$ cat src/rtl/lcd_nibble_writer.sv
// HD44780-style 4-bit bus writer: sends one byte (or a single init nibble) with
// setup/pulse/hold timing on LCD_E, then stays busy for the controller's execution time.
module lcd_nibble_writer #(
  parameter int CLK_FREQ     = 50000000,
  parameter int SETUP_US     = 1,
  parameter int PULSE_US     = 1,
  parameter int HOLD_US      = 1,
  parameter int CMD_WAIT_US  = 50,
  parameter int LONG_WAIT_US = 2000
) (
  input  logic       CLK,
  input  logic       RST,
  input  logic       start,
  input  logic [7:0] data,
  input  logic       rs,
  input  logic       nibble_only,
  output logic       busy,
  output logic       done,
  output logic [4:0] LCD_D,
  output logic       LCD_E
);

  localparam int CPU  = CLK_FREQ / 1000000;
  localparam int S    = SETUP_US * CPU;
  localparam int P    = PULSE_US * CPU;
  localparam int H    = HOLD_US * CPU;
  localparam int W    = CMD_WAIT_US * CPU;
  localparam int LW   = LONG_WAIT_US * CPU;
  localparam int M1   = (S > P) ? S : P;
  localparam int M2   = (M1 > H) ? M1 : H;
  localparam int M3   = (M2 > W) ? M2 : W;
  localparam int MAXC = (M3 > LW) ? M3 : LW;
  localparam int CW   = $clog2(MAXC + 1);

  // Counters are loaded with duration-1 so each state lasts exactly its count.
  localparam logic [CW-1:0] S_LD  = CW'(S - 1);
  localparam logic [CW-1:0] P_LD  = CW'(P - 1);
  localparam logic [CW-1:0] H_LD  = CW'(H - 1);
  localparam logic [CW-1:0] W_LD  = CW'(W - 1);
  localparam logic [CW-1:0] LW_LD = CW'(LW - 1);

  typedef enum logic [2:0] {
    ST_IDLE, ST_SETUP_HI, ST_PULSE_HI, ST_HOLD_HI,
    ST_SETUP_LO, ST_PULSE_LO, ST_HOLD_LO, ST_WAIT
  } state_t;

  state_t        state_q, state_d;
  logic [CW-1:0] cnt_q, cnt_d;
  logic [4:0]    lcd_d_q, lcd_d_d;
  logic          lcd_e_q, lcd_e_d;
  logic          busy_q, busy_d;
  logic          done_q, done_d;
  logic          accept;

  logic [3:0]    lo_q;
  logic          rs_q, nib_q, long_q;
  logic [CW-1:0] wait_ld;

  assign wait_ld = long_q ? LW_LD : W_LD;

  always_comb begin
    state_d = state_q;
    cnt_d   = cnt_q;
    lcd_d_d = lcd_d_q;
    lcd_e_d = lcd_e_q;
    busy_d  = busy_q;
    done_d  = 1'b0;
    accept  = 1'b0;
    if (state_q == ST_IDLE) begin
      if (start) begin
        accept  = 1'b1;
        state_d = ST_SETUP_HI;
        cnt_d   = S_LD;
        lcd_d_d = {rs, data[7:4]};
        lcd_e_d = 1'b0;
        busy_d  = 1'b1;
      end
    end else if (cnt_q != '0) begin
      cnt_d = cnt_q - 1'b1;
    end else begin
      unique case (state_q)
        ST_SETUP_HI: begin state_d = ST_PULSE_HI; cnt_d = P_LD; lcd_e_d = 1'b1; end
        ST_PULSE_HI: begin state_d = ST_HOLD_HI;  cnt_d = H_LD; lcd_e_d = 1'b0; end
        ST_HOLD_HI: begin
          if (nib_q) begin
            state_d = ST_WAIT;
            cnt_d   = wait_ld;
          end else begin
            state_d = ST_SETUP_LO;
            cnt_d   = S_LD;
            lcd_d_d = {rs_q, lo_q};
          end
        end
        ST_SETUP_LO: begin state_d = ST_PULSE_LO; cnt_d = P_LD; lcd_e_d = 1'b1; end
        ST_PULSE_LO: begin state_d = ST_HOLD_LO;  cnt_d = H_LD; lcd_e_d = 1'b0; end
        ST_HOLD_LO:  begin state_d = ST_WAIT;     cnt_d = wait_ld; end
        ST_WAIT: begin
          state_d = ST_IDLE;
          busy_d  = 1'b0;
          done_d  = 1'b1;
        end
        default: state_d = ST_IDLE;
      endcase
    end
  end

  always_ff @(posedge CLK or posedge RST) begin
    if (RST) begin
      state_q <= ST_IDLE;
      cnt_q   <= '0;
      lcd_d_q <= 5'd0;
      lcd_e_q <= 1'b0;
      busy_q  <= 1'b0;
      done_q  <= 1'b0;
    end else begin
      state_q <= state_d;
      cnt_q   <= cnt_d;
      lcd_d_q <= lcd_d_d;
      lcd_e_q <= lcd_e_d;
      busy_q  <= busy_d;
      done_q  <= done_d;
    end
  end

  // Transaction fields are only read after accept, so they need no reset.
  always_ff @(posedge CLK) begin
    if (accept) begin
      lo_q   <= data[3:0];
      rs_q   <= rs;
      nib_q  <= nibble_only;
      long_q <= !rs && !nibble_only &&
                (data == 8'h01 || data == 8'h02 || data == 8'h03);
    end
  end

  assign busy  = busy_q;
  assign done  = done_q;
  assign LCD_D = lcd_d_q;
  assign LCD_E = lcd_e_q;

endmodule

$ cat config.mk
export PLATFORM = asap7
export DESIGN_NAME = lcd_nibble_writer
export DESIGN_NICKNAME = d
export VERILOG_FILES = /design/src/rtl/lcd_nibble_writer.sv
export SDC_FILE = /design/constraint.sdc
export NUM_CORES = 1
export LEC_CHECK = 0
export ABC_AREA = 1
export ABC_CLOCK_PERIOD_IN_PS = 403
export BUFFER_PORTS_ARGS = -buffer_cell BUFx4_ASAP7_75t_R
export CORE_UTILIZATION = 66
export CORNER = BC
export CTS_BUF_LIST = BUFx8_ASAP7_75t_R
export DETAILED_ROUTE_END_ITERATION = 12
export PLACE_DENSITY = 0.95
export SLEW_MARGIN = 20
export SYNTH_ARGS = -nofsm -noshare
export SYNTH_HDL_FRONTEND = slang
export SYNTH_SLANG_ARGS = --single-unit
$ cat constraint.sdc
# times in ps, capacitances in fF
create_clock -name CLK -period 403 [get_ports CLK]
set_input_delay 20.15 -clock CLK [delete_from_list [all_inputs] [get_ports CLK]]
set_output_delay 20.15 -clock CLK [all_outputs]
set_load 1 [all_outputs]
$ cat asap7_excerpts/config.mk
# Excerpt of asap7/config.mk
# The design's config.mk overrides what is set with ?=.
export DONT_USE_CELLS          = *x1p*_ASAP7* *xp*_ASAP7*
export DONT_USE_CELLS          += SDF* ICG*
export MIN_ROUTING_LAYER       ?= M2
export MIN_CLK_ROUTING_LAYER   ?= M4
export MAX_ROUTING_LAYER       ?= M7
$ cat asap7_excerpts/tech.lef
# Excerpt of asap7/lef/asap7_tech_1x_201209.lef
LAYER M2
  TYPE ROUTING ;
  DIRECTION HORIZONTAL ;
  WIDTH 0.018 ;
  PITCH 0.045 0.036 ;
END M2
LAYER M3
  TYPE ROUTING ;
  DIRECTION VERTICAL ;
  PITCH 0.036 ;
  WIDTH 0.018 ;
END M3
LAYER M4
  TYPE ROUTING ;
  DIRECTION HORIZONTAL ;
  PITCH 0.048 ;
  WIDTH 0.024 ;
END M4
LAYER M5
  TYPE ROUTING ;
  DIRECTION VERTICAL ;
  PITCH 0.048 ;
  WIDTH 0.024 ;
END M5
LAYER M6
  TYPE ROUTING ;
  DIRECTION HORIZONTAL ;
  PITCH 0.064 ;
  WIDTH 0.032 ;
END M6
LAYER M7
  TYPE ROUTING ;
  DIRECTION VERTICAL ;
  PITCH 0.064 ;
  WIDTH 0.032 ;
  TYPE ROUTING ;
  DIRECTION VERTICAL ;
END M7
# Excerpt of asap7/lef/asap7sc7p5t_28_R_1x_220121a.lef
SITE asap7sc7p5t
  CLASS CORE ;
  SIZE 0.054 BY 0.270 ;
END asap7sc7p5t
$ cat asap7_excerpts/setRC.tcl
# Excerpt of asap7/setRC.tcl
# Resistance in kohm and capacitance in fF, per um of wire. Final timing uses extracted values instead.
set_layer_rc -layer M2 -resistance 4.62311E-02 -capacitance 1.84542E-01
set_layer_rc -layer M3 -resistance 3.63251E-02 -capacitance 1.53955E-01
set_layer_rc -layer M4 -resistance 2.03083E-02 -capacitance 1.89434E-01
set_layer_rc -layer M5 -resistance 1.93005E-02 -capacitance 1.71593E-01
set_layer_rc -layer M6 -resistance 1.18619E-02 -capacitance 1.76146E-01
set_layer_rc -layer M7 -resistance 1.25311E-02 -capacitance 1.47030E-01
set_wire_rc -signal -resistance 3.23151E-02 -capacitance 1.73323E-01
set_wire_rc -clock -resistance 5.13971E-02 -capacitance 1.44549E-01
$ cat asap7_excerpts/cells.lib
/* Excerpt of the cell library that the flow read, with its values unchanged. Cells: for some kinds
   of gate, the type with the most instances after synthesis of the first run. Some cells of the
   worst setup path after layout of the first run are included. Delay tables are given for some arcs
   of that path. Where several tables fit an arc's edges, the slowest sets its delay; tables that
   set no delay on this path are left out. All files have the units and conditions of the first.
   Everything else is left out. */
/* asap7/lib/NLDM/asap7sc7p5t_INVBUF_RVT_FF_nldm_220122.lib.gz */
library (asap7sc7p5t_INVBUF_RVT_FF_nldm_211120) {
  delay_model : table_lookup;
  capacitive_load_unit (1,ff);
  leakage_power_unit : "1pW";
  time_unit : "1ps";
  voltage_unit : "1V";
  input_threshold_pct_fall : 50;
  input_threshold_pct_rise : 50;
  nom_temperature : 0;
  nom_voltage : 0.77;
  output_threshold_pct_fall : 50;
  output_threshold_pct_rise : 50;
  slew_lower_threshold_pct_fall : 10;
  slew_lower_threshold_pct_rise : 10;
  slew_upper_threshold_pct_fall : 90;
  slew_upper_threshold_pct_rise : 90;
  operating_conditions (PVT_0P77V_0C) {
    process : 1;
    temperature : 0;
    voltage : 0.77;
  }
  cell (INVx1_ASAP7_75t_R) {
    area : 0.04374;
    leakage_power () {
      value : 32.6162;
    }
    pin (Y) {
      direction : output;
      function : "!A";
    }
    pin (A) {
      direction : input;
      capacitance : 0.683716;
    }
  }
}
/* asap7/lib/NLDM/asap7sc7p5t_OA_RVT_FF_nldm_211120.lib.gz */
library (asap7sc7p5t_OA_RVT_FF_nldm_211120) {
  lu_table_template (delay_template_7x7_x1) {
    variable_1 : input_net_transition;
    variable_2 : total_output_net_capacitance;
  }
  cell (OAI21x1_ASAP7_75t_R) {
    area : 0.11664;
    leakage_power () {
      value : 91.5746;
    }
    pin (Y) {
      direction : output;
      function : "(!A1 * !A2) + (!B)";
      timing () {
        related_pin : "B";
        timing_sense : negative_unate;
        timing_type : combinational;
        when : "(!A1 * A2)";
        cell_fall (delay_template_7x7_x1) {
          index_1 ("5, 10, 20, 40, 80, 160, 320");
          index_2 ("0.72, 1.44, 2.88, 5.76, 11.52, 23.04, 46.08");
          values ( \
            "6.41503, 7.94793, 10.8912, 16.7177, 28.2227, 51.147, 97.0031", \
            "7.78411, 9.36725, 12.2977, 18.1639, 29.6751, 52.5956, 98.4508", \
            "9.66994, 11.7389, 15.2334, 21.1872, 32.652, 55.5896, 101.466", \
            "12.1052, 14.8063, 19.3571, 26.8192, 38.8282, 61.7045, 107.501", \
            "15.1958, 18.5703, 24.6103, 34.2527, 49.8587, 74.4561, 119.809", \
            "19.0765, 23.6156, 31.3625, 44.044, 64.2325, 95.8091, 145.462", \
            "23.9002, 29.6323, 39.6863, 56.1053, 82.5741, 124.173, 187.561" \
          );
        }
      }
    }
    pin (A1) {
      direction : input;
      capacitance : 1.23921;
    }
    pin (A2) {
      direction : input;
      capacitance : 1.07892;
    }
    pin (B) {
      direction : input;
      capacitance : 1.37889;
    }
  }
}
/* asap7/lib/NLDM/asap7sc7p5t_SIMPLE_RVT_FF_nldm_211120.lib.gz */
library (asap7sc7p5t_SIMPLE_RVT_FF_nldm_250407) {
  lu_table_template (delay_template_7x7) {
    variable_1 : input_net_transition;
    variable_2 : total_output_net_capacitance;
  }
  cell (AND2x2_ASAP7_75t_R) {
    area : 0.08748;
    pin (Y) {
      direction : output;
      function : "(A * B)";
      timing () {
        related_pin : "A";
        timing_sense : positive_unate;
        timing_type : combinational;
        cell_fall (delay_template_7x7) {
          index_1 ("5, 10, 20, 40, 80, 160, 320");
          index_2 ("1.44, 2.88, 5.76, 11.52, 23.04, 46.08, 92.16");
          values ( \
            "14.7889, 17.0451, 20.8803, 27.86, 41.3652, 68.1907, 121.715", \
            "16.4898, 18.7461, 22.5859, 29.5735, 43.0813, 69.8785, 123.438", \
            "19.8157, 22.0731, 25.917, 32.9184, 46.4411, 73.2667, 126.787", \
            "25.0816, 27.4386, 31.3662, 38.4146, 51.9648, 78.7589, 132.277", \
            "32.54, 35.0937, 39.1746, 46.3279, 59.9448, 86.7175, 140.217", \
            "43.3031, 46.1448, 50.5439, 57.8752, 71.442, 98.2539, 151.8", \
            "59.4116, 62.6412, 67.507, 75.2738, 89.032, 115.719, 169.205" \
          );
        }
      }
    }
    pin (A) {
      direction : input;
      capacitance : 0.565527;
    }
    pin (B) {
      direction : input;
      capacitance : 0.577011;
    }
  }
  cell (NAND2x1_ASAP7_75t_R) {
    area : 0.08748;
    cell_leakage_power : 73.0228;
    leakage_power () {
      value : 73.0228;
    }
    pin (Y) {
      direction : output;
      function : "(!A) + (!B)";
    }
    pin (A) {
      direction : input;
      capacitance : 1.07898;
    }
    pin (B) {
      direction : input;
      capacitance : 1.08055;
    }
  }
  cell (NOR2x1_ASAP7_75t_R) {
    area : 0.08748;
    cell_leakage_power : 45.8729;
    leakage_power () {
      value : 45.8729;
    }
    pin (Y) {
      direction : output;
      function : "(!A * !B)";
    }
    pin (A) {
      direction : input;
      capacitance : 1.08944;
    }
    pin (B) {
      direction : input;
      capacitance : 1.10419;
    }
  }
  cell (NOR2x2_ASAP7_75t_R) {
    area : 0.1458;
    pin (Y) {
      direction : output;
      function : "(!A * !B)";
      timing () {
        related_pin : "A";
        timing_sense : negative_unate;
        timing_type : combinational;
        cell_fall (delay_template_7x7) {
          index_1 ("5, 10, 20, 40, 80, 160, 320");
          index_2 ("1.44, 2.88, 5.76, 11.52, 23.04, 46.08, 92.16");
          values ( \
            "6.93264, 8.73211, 12.1946, 18.9811, 32.4361, 59.2911, 112.931", \
            "8.44666, 10.2645, 13.7471, 20.5541, 34.041, 60.8854, 114.546", \
            "10.7156, 13.02, 16.8879, 23.7455, 37.2477, 64.1424, 117.774", \
            "13.7775, 16.8085, 21.8272, 29.9906, 43.7167, 70.5953, 124.258", \
            "17.9366, 21.8517, 28.4557, 39.1611, 55.9979, 83.5882, 137.283", \
            "23.6692, 28.6913, 37.2894, 51.4539, 73.5418, 107.884, 163.325", \
            "31.7071, 38.2692, 49.5177, 67.7089, 96.9505, 142.348, 211.687" \
          );
        }
      }
    }
    pin (A) {
      direction : input;
      capacitance : 2.10831;
    }
    pin (B) {
      direction : input;
      capacitance : 2.22658;
    }
  }
}
/* asap7/lib/NLDM/asap7sc7p5t_SEQ_RVT_FF_nldm_220123.lib */
library (asap7sc7p5t_SEQ_RVT_FF_nldm_220123) {
  cell (DFFASRHQNx1_ASAP7_75t_R) {
    area : 0.37908;
    leakage_power () {
      value : 190.671;
    }
    pin (QN) {
      direction : output;
      function : "IQN";
    }
    pin (CLK) {
      direction : input;
      capacitance : 0.503152;
    }
    pin (D) {
      direction : input;
      capacitance : 0.623429;
    }
    pin (RESETN) {
      direction : input;
      capacitance : 0.802909;
    }
    pin (SETN) {
      direction : input;
      capacitance : 1.16446;
    }
    ff (IQN,IQNN) {
      clear : "!SETN";
      clocked_on : "CLK";
      next_state : "!D";
      preset : "!RESETN";
    }
  }
}
==> Word-level counts from Yosys, hierarchy flattened <==
Index checks and enable logic that the tools add are counted.
{ "word_totals": {"ff_bits": 35, "input_bits": 13, "out_inout_bits": 8, "word_cells": 73} }
{ "classes": {"n_addsub": 1, "eq_ne": 13, "muxes": 29, "n_reduce_logical": 20} }
{ "ops": {"columns": ["op", "n"], "rows": [
  ["$mux W17", 5],
  ["$pmux W17 S3", 1],
  ["$mux W5", 5],
  ["$pmux W3 S6", 1],
  ["$reduce_bool A17 Y1", 1],
  ["$sub A17 B1 Y17 const B", 1],
  ["$eq A8 B2 Y1 const B", 2],
  ["$eq A3 B3 Y1 const B", 4],
  ["$mux W1", 12],
  ["$mux W3", 3],
  ["$eq A8 B1 Y1 const B", 1],
  ["$eq A3 B2 Y1 const B", 2],
  ["$reduce_and A3 Y1", 2],
  ["$reduce_bool A5 Y1", 1],
  ["$ne A2 B2 Y1 const B", 2],
  ["$reduce_and A2 Y1", 2],
  ["$reduce_and A4 Y1", 1],
  ["$reduce_bool A2 Y1", 2],
  ["$reduce_or A2 Y1", 2],
  ["$reduce_or A4 Y1", 1],
  ["$eq A3 B1 Y1 const B", 1],
  ["$logic_not A3 Y1", 1],
  ["$reduce_bool A3 Y1", 1],
  ["$logic_and A1 B1 Y1", 2],
  ["5 further kinds", 7]
]} }

==> Depth between registers and ports, before layout <==
Gate-level depths: netlist of the first run.
{ "logic_depth": {"ltp_word": 5, "ltp_mapped": 10} }

==> Worst setup path before layout of the first run <==
OpenSTA, ideal clock, no wires.
{ "synth_timing": {"kind": "reg2reg", "start": "reg cnt_q[0]", "end": "reg lcd_d_q[0], in the netlist LCD_D[0]", "setup_time_ps": 15.0, "arrival_ps": 223.9, "required_ps": 388.0, "setup_slack_ps": 164.1, "stages_incl_launch_ff": 11, "path_buffers": 1, "synth_period_minus_slack_ps": 238.9, "cell_sequence": "DFFASRHQNx1 -> NAND2x2 -> NOR2x2 -> NAND2x2 -> NOR2x2 -> NAND2x2 -> NAND2x2 -> NAND2x2 -> BUFx6f -> OAI21x1 -> NAND2x2"} }
{ "synth_between": {"elab_chain_cells": 3} }
{ "synth_rtl": {"columns": ["element", "line", "text"], "rows": [
  ["start, declared", "48", "logic [CW-1:0] cnt_q, cnt_d;"],
  ["start signal, assigned", "117", "cnt_q <= cnt_d;"],
  ["$reduce_bool A17 Y1", "78", "end else if (cnt_q != '0) begin"],
  ["$ne A2 B2 Y1 (no line)", null, null],
  ["$reduce_and A4 Y1 (no line)", null, null],
  ["end signal, assigned", "118", "lcd_d_q <= lcd_d_d;"],
  ["end, declared", "49", "logic [4:0] lcd_d_q, lcd_d_d;"]
]} }
Every way passes these cells.
A chain may end at the register's enable or synchronous reset.

==> Final worst setup path of the first run <==
{ "layout_timing": {"start": "reg state_q[1]", "end": "reg cnt_q[3]"} }
{ "layout_between": {"elab_chain_cells": 5, "word_cells_on_any_way": 14, "cone_classes": "eq/ne (7); mux (3); reduce/logical (4)"} }
{ "layout_rtl": {"columns": ["element", "line", "text"], "rows": [
  ["start, declared", "47", "state_t state_q, state_d;"],
  ["start signal, assigned", "116", "state_q <= state_d;"],
  ["$eq A3 B3 Y1 (tied with other cells)", "81", "unique case (state_q)"],
  ["$reduce_or A4 Y1 (no line)", null, null],
  ["$pmux W17 S3", "81", null],
  ["$mux W17", "78", null],
  ["$mux W17", "69", "if (state_q == ST_IDLE) begin"]
]} }
Several ways; a longest one is shown, not always the timed one.

==> Cells and area after synthesis of the first run, for the excerpt's cell types <==
{ "synth_cells_by_type": {"columns": ["lib_cell", "n", "total_area_um2"], "rows": [
  ["NAND2x1", 43, 3.762],
  ["NOR2x1", 37, 3.237],
  ["INVx1", 32, 1.400],
  ["DFFASRHQNx1", 28, 10.614],
  ["OAI21x1", 27, 3.149],
  ["AND2x2", 6, 0.525],
  ["NOR2x2", 3, 0.437],
  ["other types (24)", 80, 10.833],
  ["total", 256, 33.957]
]} }

==> Worst setup path after layout of the first run, arc by arc <==
With extracted wires. A load is pins plus wire; the timer also models wire resistance, so a delay can differ from the table's value at that load.
{ "layout_launch": {"kind": "reg2reg", "launch_clock_arrival_ps": 35.6} }
{ "layout_arcs": {"columns": ["lib_cell", "arc", "edge_in_out", "wire_delay_in_ps", "input_slew_ps", "fanout", "output_load_fF", "arc_delay_ps", "out_arrival_ps"], "rows": [
  ["DFFASRHQNx1", "CLK to QN", "rise to fall", 0.0, 11.2, 7, 7.81, 63.2, 98.7],
  ["INVx2", "A to Y", "fall to rise", 0.8, 53.0, 4, 5.32, 22.0, 121.6],
  ["NOR2x2", "A to Y", "rise to fall", 0.7, 29.0, 15, 14.30, 29.0, 151.3],
  ["AND2x2", "A to Y", "fall to fall", 0.7, 45.0, 2, 1.84, 26.6, 178.6],
  ["INVx1", "A to Y", "fall to rise", 0.1, 9.4, 3, 5.13, 18.2, 196.9],
  ["OAI21x1", "B to Y", "rise to fall", 0.2, 33.5, 1, 0.76, 11.5, 208.5],
  ["BUFx3", "A to Y", "fall to fall", 0.1, 13.3, 17, 19.60, 27.2, 235.8],
  ["INVx2", "A to Y", "fall to rise", 6.0, 43.2, 11, 16.47, 36.8, 278.7],
  ["OAI21x1", "B to Y", "rise to fall", 1.9, 58.7, 1, 1.09, 15.1, 295.7],
  ["NAND2x1", "A to Y", "fall to rise", 0.1, 18.2, 1, 0.78, 11.9, 307.7]
]} }
{ "layout_path_end": {"arrival_ps": 307.8, "required_ps": 426.0, "setup_slack_ps": 118.3} }

==> results.md, run 1 <==
* Outcome: finished, final reports clean
* Avg Cell Area, Syn at 0.133 sq um
* Non-Filler Instances at 356
* Class of the most critical setup path: register to register
* Num rows at 26
* CTS Root Cell: BUFx8
* PortBufs at 20
* Via count at ~2,300
* #FFs+latches synth at 35
* Critical Path Start Type: register
* Critical path peak fanout at 17
* Reg area at around 13 sq um
* Clock slew seen by the registers of the worst setup and hold paths at 12 ps
* Most frequent cells in the layout: 43 x NAND2x1, 37 x NOR2x1, 33 x INVx1
* Top layer in use: M5
* Vias in the first global route at 2,183
* Place WS at 124 ps
* Final setup vio count at 0
* Die Width at between 9 and 10 microns
* Fin worst setup slack at about 120 ps
* DIE HEIGHT at just over 9 microns
* Synthesized-area fraction occupied by adder cells at 0
* Fillers at 236
* M4 wire length at 41 microns
* Synthesized cell area at 34.0 sq um
* Total CTS buffers at 5
* Mapped Cells at approximately 260
* Slew headroom at 0.455
* Routability congestion estimate at 0.550
* Area Growth Syn to Fin at 15.7%
* GRT overflow at 0
* Clk buf depth at 2
* Clock skew at 1.85 ps
* PwrDens at 24,100 nW/um^2
* Clk sink count at 35
* Minimum clock period at ~280 ps
* WL M3 at 318 microns
* Avg WL per Cell at 1.61 microns
* ANT nets after route at 0
* CTS Hold Buffers Added at 0
* Post-synth top area cell: DFFASRHQNx1
* WL M2 at 199 microns
* XOR/XNOR share of the synthesized area at 0.0614
* Core area at roughly 50 sq um
* Syn. warnings at 1
* Placed cells at between 300 and 400
* Top cells by area in the synthesized netlist: DFFASRHQNx1 31%, NAND2x1 11%, NOR2x1 9.5%
* Max-cap violations at 0
* Post-DP HPWL at ~420 microns
* DIE AREA at 84.1 sq um
* Skew-Pair Late Insertion Delay at about 36 ps
* Worst EP required at 426 ps
* Starting Density at 0.679
* Final instance area at approximately 39 sq um
* Complex-gate fraction of the synthesized area at 0.177
* Final Hold Viols at 0
* Fin nets at ~320
* Period Utilization, post-route at 0.706
* First-pass GRT wire length at roughly 960 microns
* Worst min path class: primary input to register
* CTS tree: built
* Share of the synthesized area in the top cell type at 0.313
* Vias per inst at 6.35
* Slew @ Worst Pin at 175 ps
* Largest net degree at the start of global routing at 29
* Sequential area share after synthesis at 0.373
* Area after DPL at 38.0 sq um
* Setup TNS Final at 0 ps
* Drc violations at 0
* Area taken by multi-input logic gates at 19.0 sq um
* Min Hold Slack at 3.32 ps
* Max Fclk at around 3500 MHz
* # IOs at 21
* DRT Pass-1 Iters at 2
* Share of layout cells above drive strength 1 at 0.227
* H-tree depth at 2
* Fin. max-slew vios at 0
* Total Routed Length at 574 microns
* Iter 0 DRT Violations at 56
* Cell leakage power at 21.3 nW
* PostCTS Resize Cnt at 0
* # diodes at 0
* GR Util All Layers at 0.0886
* Combinational family with the most area after synthesis: simple AND/OR/NAND/NOR gates
* Worst vdd ir at around 4.7 mV
* Unrepaired setup endpoints after global routing: false
* Simple-Gate Fraction of Synth Area at 0.321
* Critical path arrival at a little over 300 ps
* Critical Path End Type: register
* Most common cell after layout, fill and taps aside: NAND2x1
* Synth cell types at 31
* Post-CTS setup buffers at 0
## kinds of logic after synthesis
kind of cell,count (synthesis)
compound gates,54
xor+xnor,13
other cells,1
buf+inv,42
flops,35
simple gates,111
## routing by layer
| metal | track usage | up-vias |
|---|---|---|
| M7 | 0 | - |
| M4 | 0.0273 | 19 |
| M5 | 0.0260 | 0 |
| M1 | - | 864 |
| M3 | 0.196 | 108 |
| M6 | 0 | 0 |
| M2 | 0.177 | 1268 |
## cells in the mapped netlist, drive strengths merged
library cell,number
BUF,8
AND5,1
OR2,2
OA22,1
OR4,1
DFFASRHQN,28
NAND2,54
NOR2,40
NAND3,3
OA211,1
NOR3,1
AOI21,5
XOR2,12
OA21,2
AOI211,1
XNOR2,1
OAI21,27
INV,34
AO22,2
AND2,6
OAI22,1
AND3,2
AO21,14
OR5,1
TIEHI,1
DFFHQN,7
## path summary, 6_finish.rpt
kind	startpoint	end	slack (ps)	depth (start not counted)
hold reg to reg	cnt_q[13]	cnt_q[13]	43	1
hold / removal	data[0]	lo_q[0]	3	2
setup / recovery	state_q[1]	cnt_q[3]	118	9
max in group asynchronous	RST	cnt_q[10]	344	2
min in group asynchronous	RST	LCD_D[4]	34	2
setup reg to reg	state_q[1]	cnt_q[3]	118	9
## power breakdown
| part | total [W] | internal [W] | switching (W) |
|---|---|---|---|
| Clock | 0.000125 | 0.0000788 | 0.0000464 |
| Combinational | 0.000553 | 0.000221 | 0.000332 |
| Sequential | 0.000267 | 0.000205 | 0.0000625 |
## cell type report
cell class | count | share of cell area
Tie cell | 28 | 0.0312
Multi-Input combinational cell | 178 | 0.483
Inverter | 34 | 0.0386
Clock buffer | 7 | 0.0312
Tap cell | 52 | 0.0386
Clock inverter | 1 | 0.00111
Timing Repair Buffer | 21 | 0.0542
Sequential cell | 35 | 0.322
## state kept, by name, summed over array words and instances, names as in the netlist
| register | flops |
|---|---|
| LCD_E | 1 |
| lo_q | 4 |
| done | 1 |
| cnt_q | 17 |
| LCD_D | 5 |
| state_q | 3 |
| busy | 1 |
| rs_q | 1 |
| long_q | 1 |
| nib_q | 1 |
## per-stage QoR
| stage | power [W] | utilization |
|---|---|---|
| floorplan | 0.000764 | - |
| global placement | 0.000806 | 0.760 |
| detailed placement | 0.000815 | 0.760 |
| CTS | 0.000944 | 0.785 |
| global route | 0.000975 | 0.785 |
| finish | 0.000945 | 0.785 |
## worst max-delay path, cell delays in order (launching register included)
cell and delay (ps):
DFFASRHQNx1 63, INVx2 22, NOR2x2 29, AND2x2 27
INVx1 18, OAI21x1 11, BUFx3 27, INVx2 37
OAI21x1 15, NAND2x1 12
(Power assumes the default switching activity.)
==> run 2: changes to the inputs <==
Settings changed: ABC_CLOCK_PERIOD_IN_PS 403 to 250, CORE_UTILIZATION 66 to 56, PLACE_DENSITY 0.95 to 0.9.
Clock period 403 ps to 250 ps, I/O delays scaled along.
==> run 2 against run 1 <==
  * Hold slack gained 3.7 ps
  * Core utilization decreased by 9.4 points
  * Global-route usage is 1.2 points lower
  * Fmax up 19%
  * First-iteration DRC count shrank 73%
  * Largest cell class unchanged
==> results.md, run 2 (synthesized netlist as in run 1, its figures left out) <==
* Drc violations at 0 (unchanged)
* Final setup vio count at 0 (unchanged)
* Hold Path Stages at 3 (+1)
* Clk buf depth at 2 (unchanged)
* Fin nets at 329 (+4.1%)
* DIE HEIGHT at 9.79 microns (+6.7%)
* RR Endpoint: cnt_q[6]
* CTS tree: built
* Unrepaired setup endpoints after global routing: false
* Num rows at 28 (+7.7%)
* CP peak stage delay at 54 ps (-9 ps)
* Cell leakage power at 22.0 nW (+3.5%)
* CP max stage cell: DFFASRHQNx1
* Worst path most repeated cell: NAND2x2
* Critical path arrival at 262 ps (-46 ps)
* Max Fclk at 4170 MHz (+19%)
* Max-cap violations at 0 (unchanged)
* CTS Root Cell: BUFx8
* DRT Pass-1 Iters at 3 (+1)
* Largest net degree at the start of global routing at 29 (unchanged)
* Minimum clock period at 240 ps (-44.9 ps)
* Via count at 2,207 (-2.3%)
* R2r startpoint: cnt_q[4]
* Reg2Reg Setup Slack at 10 ps (-108 ps)
* Worst Hold Path EP: lo_q[1]
* Share of layout cells above drive strength 1 at 0.262 (+0.0349)
* Critical Path Start Type: register
* Outcome: finished, final reports clean
* # diodes at 0 (unchanged)
* Class of the most critical setup path: register to register
* Worst min path class: primary input to register
* Slew @ Worst Pin at 176 ps (+1.74 ps)
* GR Util All Layers at 0.0769 (-0.0117)
* Skew-Pair Late Insertion Delay at 36 ps (about the same)
* M2 Resource Use GR at 0.158 (-0.0192)
* Vias per inst at 5.92 (-6.8%)
* ANT nets after route at 0 (unchanged)
* Slew headroom at 0.449 (-0.00543)
* Iter 0 DRT Violations at 15 (-73%)
* Finished Core Util at 0.692 (-0.0937)
* Most frequent cells in the layout: 43 x NAND2x1, 37 x NOR2x1, 32 x INVx1
* Final Hold Viols at 0 (unchanged)
* Largest reg by FF count: cnt_q
* Period Utilization, post-route at 0.959 (+0.253)
* Post-DP HPWL at 424 microns (+0.28%)
* Die Width at 9.79 microns (+6.7%)
* Hold path startpoint: data[1]
* Most common cell after layout, fill and taps aside: NAND2x1
* Clk sink count at 35 (unchanged)
* Worst vdd ir at 6.95 mV (+47%)
* Area Growth Syn to Fin at 18.9%
* Total Routed Length at 557 microns (-3.0%)
* Avg WL per Cell at 1.49 microns (-7.4%)
* Starting Density at 0.582 (-0.0969)
* Fin. max-slew vios at 0 (unchanged)
* Clock skew at 1.95 ps (+0.0928 ps)
* Post-CTS setup buffers at 0 (unchanged)
* Setup TNS Final at 0 ps (unchanged)
* Total CTS buffers at 5 (unchanged)
* Critical path peak fanout at 9 (-8)
* PwrDens at 37,900 nW/um^2 (+58%)
* Vias in the first global route at 2,167 (-0.73%)
* Reg2reg path depth at 10 (+1)
* Worst EP required at 272 ps (-154 ps)
* DIE AREA at 95.8 sq um (+14%)
* Final Total Pwr at 0.00153 W (+62%)
* Final instance area at 40.4 sq um (+2.7%)
* CP Cell Sequence: NAND2x1 -> NOR2x1 -> NAND2x2 -> NOR2x2 -> NAND2x2 -> NAND2x2 -> BUFx3 -> NAND2x1 -> NAND2x2 -> OAI21x1
* Routing usage on M3 at 0.166 (-0.0303)
* Core area at 58.4 sq um (+17%)
* Critical Path End Type: register
* GRT overflow at 0 (unchanged)
* First-pass GRT wire length at 953 microns (-1.1%)
* Layer with the highest usage: M3
* Area after DPL at 38.8 sq um (+2.1%)
* Routability congestion estimate at 0.583 (+6.0%)
* # IOs at 21 (unchanged)
* H-tree depth at 2 (unchanged)
* Clock slew seen by the registers of the worst setup and hold paths at 12 ps (about the same)
* Max reg flops at 17 (unchanged)
* PortBufs at 20 (unchanged)
* Grt M4 use at 0.0264 (-0.000906)
-- run 2: worst max path at each step --
stage / start / depth (start not counted) / endpoint / slack [ps]
finish: cnt_q[4] / 10 / cnt_q[6] / 10
floorplan: cnt_q[0] / 10 / LCD_D[0] / 11
global route: cnt_q[4] / 10 / cnt_q[6] / 1
CTS: cnt_q[4] / 9 / cnt_q[3] / 6
detailed placement: cnt_q[0] / 9 / cnt_q[3] / 9
global placement: cnt_q[4] / 9 / cnt_q[3] / 12
-- run 2: stage by stage --
stage | setup slack [ps] | hold slack (ps) | cells
finish | 10.2 | 7.03 | 373
global route | 1.11 | 6.64 | 373
CTS | 6.24 | 6.43 | 373
detailed placement | 8.50 | 34.3 | 359
global placement | 11.7 | 34.1 | 359
floorplan | 11.1 | 16.1 | 283
-- run 2: what timing repair did --
| action | CTS | global route |
|---|---|---|
| resized for setup | 0 | 1 |
| endpoints found under the hold margin | 6 | 0 |
| hold buffers | 6 | 0 |
| endpoints found under the setup margin | 0 | 9 |
-- run 2: area by class of cell --
class	count	area [sq um]
Tie cell	28	1.22
Fill cell	255	18.0
Multi-Input combinational cell	178	19.0
Sequential cell	35	12.7
Clock buffer	5	0.875
Timing Repair Buffer	34	3.24
Clock inverter	3	0.233
Tap cell	56	1.63
Inverter	34	1.53
-- run 2: report_power, final --
part | switching [W] | leakage [nW] | internal (W)
Sequential | 0.0000862 | 4.16 | 0.000330
Combinational | 0.000546 | 16.9 | 0.000387
Clock | 0.0000837 | 0.924 | 0.0000970
Total | 0.000716 | 22.0 | 0.000814
-- run 2: critical path: cells and delay by family (launching register included) --
family	cells	cell delay, ps
AOI/OAI and AO/OA	1	11
and+or+nand+nor	8	132
buffers and inverters	1	25
DFF	1	54
-- run 2: per-layer routing --
layer  wire length [microns]  vias up
M1                         -      890
M2                       194     1200
M3                       302      100
M4                        46       17
M5                        14        0
M6                         0        0
M7                         0        -
==> run 3: changes to the inputs <==
Settings changed: ABC_CLOCK_PERIOD_IN_PS 250 to 264, CORE_UTILIZATION 56 to 62, PLACE_DENSITY 0.9 to 0.94.
Clock period 250 ps to 264 ps, I/O delays scaled along.
==> run 3 against run 2 <==
  * Critical path depth is the same
  * Sequential power shrank 2%
  * Clock power shrank 13%
  * Fmax shrank 2.8%
  * Core utilization grew 5.4 points
  * First-iteration DRC count grew 150%
  * Sequential cell count is the same
  * Critical endpoint is now cnt_q[8]
  * Largest cell class unchanged
  * Largest power group unchanged
  * Highest routed layer unchanged
==> results.md, run 3 (synthesized netlist as in run 1, its figures left out) <==
* Outcome: finished, final reports clean
* Routability congestion estimate at 0.551 (-5.5%)
* Critical path peak fanout at 9 (unchanged)
* ANT nets after route at 0 (unchanged)
* R2r startpoint: cnt_q[0]
* Largest net degree at the start of global routing at 29 (unchanged)
* Slew @ Worst Pin at 169 ps (-7.00 ps)
* H-tree depth at 2 (unchanged)
* Max Fclk at 4050 MHz (-2.8%)
* Setup TNS Final at 0 ps (unchanged)
* Vias per inst at 6.02 (+1.8%)
* Final Hold Viols at 0 (unchanged)
* Critical path arrival at 268 ps (+7 ps)
* Die Width at 9.40 microns (-3.9%)
* Starting Density at 0.634 (+0.0526)
* Clk buf depth at 2 (unchanged)
* Area Growth Syn to Fin at 17.5%
* # diodes at 0 (unchanged)
* Most common cell after layout, fill and taps aside: NAND2x1
* Cell leakage power at 21.6 nW (-2.0%)
* Hold path startpoint: nibble_only
* Avg WL per Cell at 1.49 microns (about the same)
* Share of layout cells above drive strength 1 at 0.248 (-0.0134)
* First-pass GRT wire length at 937 microns (-1.7%)
* PostCTS Resize Cnt at 0 (unchanged)
* Fin nets at 326 (-0.91%)
* DIE AREA at 88.4 sq um (-7.7%)
* Worst EP required at 286 ps (+14 ps)
* Unrepaired setup endpoints after global routing: false
* Clk sink count at 35 (unchanged)
* Num rows at 27 (-3.6%)
* Period Utilization, post-route at 0.934 (-0.0249)
* Post-DP HPWL at 428 microns (+0.99%)
* Vias in the first global route at 2,164 (-0.14%)
* Skew-Pair Late Insertion Delay at 36 ps (about the same)
* GRT overflow at 0 (unchanged)
* Minimum clock period at 247 ps (+6.85 ps)
* Final Total Pwr at 0.00142 W (-7.2%)
* CTS Root Cell: BUFx8
* Core area at 53.5 sq um (-8.3%)
* Layer with the highest usage: M3
* Max reg flops at 17 (unchanged)
* PwrDens at 35,600 nW/um^2 (-6.1%)
* Total Routed Length at 549 microns (-1.4%)
* Critical path origin: cnt_q[0]
* CTS Hold Buffers Added at 6 (unchanged)
* Total CTS buffers at 5 (unchanged)
* Worst min path class: primary input to register
* Largest reg by FF count: cnt_q
* Reg2reg path depth at 10 (unchanged)
* GR Util All Layers at 0.0833 (+0.00640)
* CTS tree: built
* Drc violations at 0 (unchanged)
* Iter 0 DRT Violations at 37 (+22)
* Worst vdd ir at 7.97 mV (+15%)
* DRT Pass-1 Iters at 3 (unchanged)
* Final setup vio count at 0 (unchanged)
* Via count at 2,216 (+0.41%)
* Routing usage on M3 at 0.180 (+0.0145)
* Critical Path Start Type: register
* M2 Resource Use GR at 0.164 (+0.00564)
* PortBufs at 20 (unchanged)
* Clock slew seen by the registers of the worst setup and hold paths at 12 ps (about the same)
* Hold Path Stages at 3 (unchanged)
* Post-CTS setup buffers at 0 (unchanged)
* DIE HEIGHT at 9.40 microns (-3.9%)
* Critical Path End Type: register
* Fin. max-slew vios at 0 (unchanged)
* Grt M4 use at 0.0363 (+0.00994)
* Slew headroom at 0.471 (+0.0219)
* Max-cap violations at 0 (unchanged)
* Class of the most critical setup path: register to register
* Most frequent cells in the layout: 43 x NAND2x1, 37 x NOR2x1, 34 x INVx1
* Clock skew at 1.87 ps (-0.0722 ps)
* # IOs at 21 (unchanged)
run 3: cell types whose count changed in the layout (fill, tap and decap cells not counted):
cell	previous run	this run
BUFx6f	1	0
INVx1	32	34
INVx5	1	0
INVx3	2	0
BUFx3	7	5
INVx2	2	3
run 3: critical path: stages (launching register included):
cell         delay, ps
DFFASRHQNx1         55
NAND2x2             22
NOR2x2              21
NAND2x2             21
NOR2x2              16
NAND2x2             19
NAND2x2             12
BUFx3               24
NAND2x1             17
NAND2x2             11
OAI21x1             10
run 3: worst paths after layout:
path / end / slack (ps)
max in group asynchronous: cnt_q[9] / 214
min: nib_q / 8
min reg2reg: cnt_q[5] / 44
min in group asynchronous: LCD_D[4] / 25
max: cnt_q[8] / 17
max reg2reg: cnt_q[8] / 17
run 3: where the power goes:
part           internal, W  total [W]  switching [W]
Sequential        0.000313   0.000406      0.0000940
Combinational     0.000354   0.000855       0.000501
Clock            0.0000886   0.000158      0.0000696
run 3: stage by stage:
stage          worst slack (ps)  utilization  std cells  area (sq um)  hold slack [ps]
3_5_place_dp               20.8        0.718        354          38.4             35.3
4_1_cts                    18.8        0.745        368          39.9             7.77
3_3_place_gp               27.2        0.718        354          38.4             34.8
2_1_floorplan              25.1            -        283          35.1             16.8
5_1_grt                    9.06        0.745        368          39.9             7.53
6_report                   17.3        0.745        368          39.9             8.34
run 3: metal layers:
metal,part of all wire,wire length (microns),vias up
M1,-,-,884
M2,0.36,197,1235
M3,0.55,302,86
M4,0.071,39,11
M5,0.018,10,0
M6,0,0,0
M7,0,0,-
run 3: final cells by class:
cell class                      count  area (sq um)
Clock buffer                        5         0.875
Clock inverter                      3         0.146
Fill cell                         274          13.6
Inverter                           34          1.52
Multi-Input combinational cell    178          19.0
Sequential cell                    35          12.7
Tap cell                           54          1.57
Tie cell                           28          1.22
Timing Repair Buffer               31          2.92
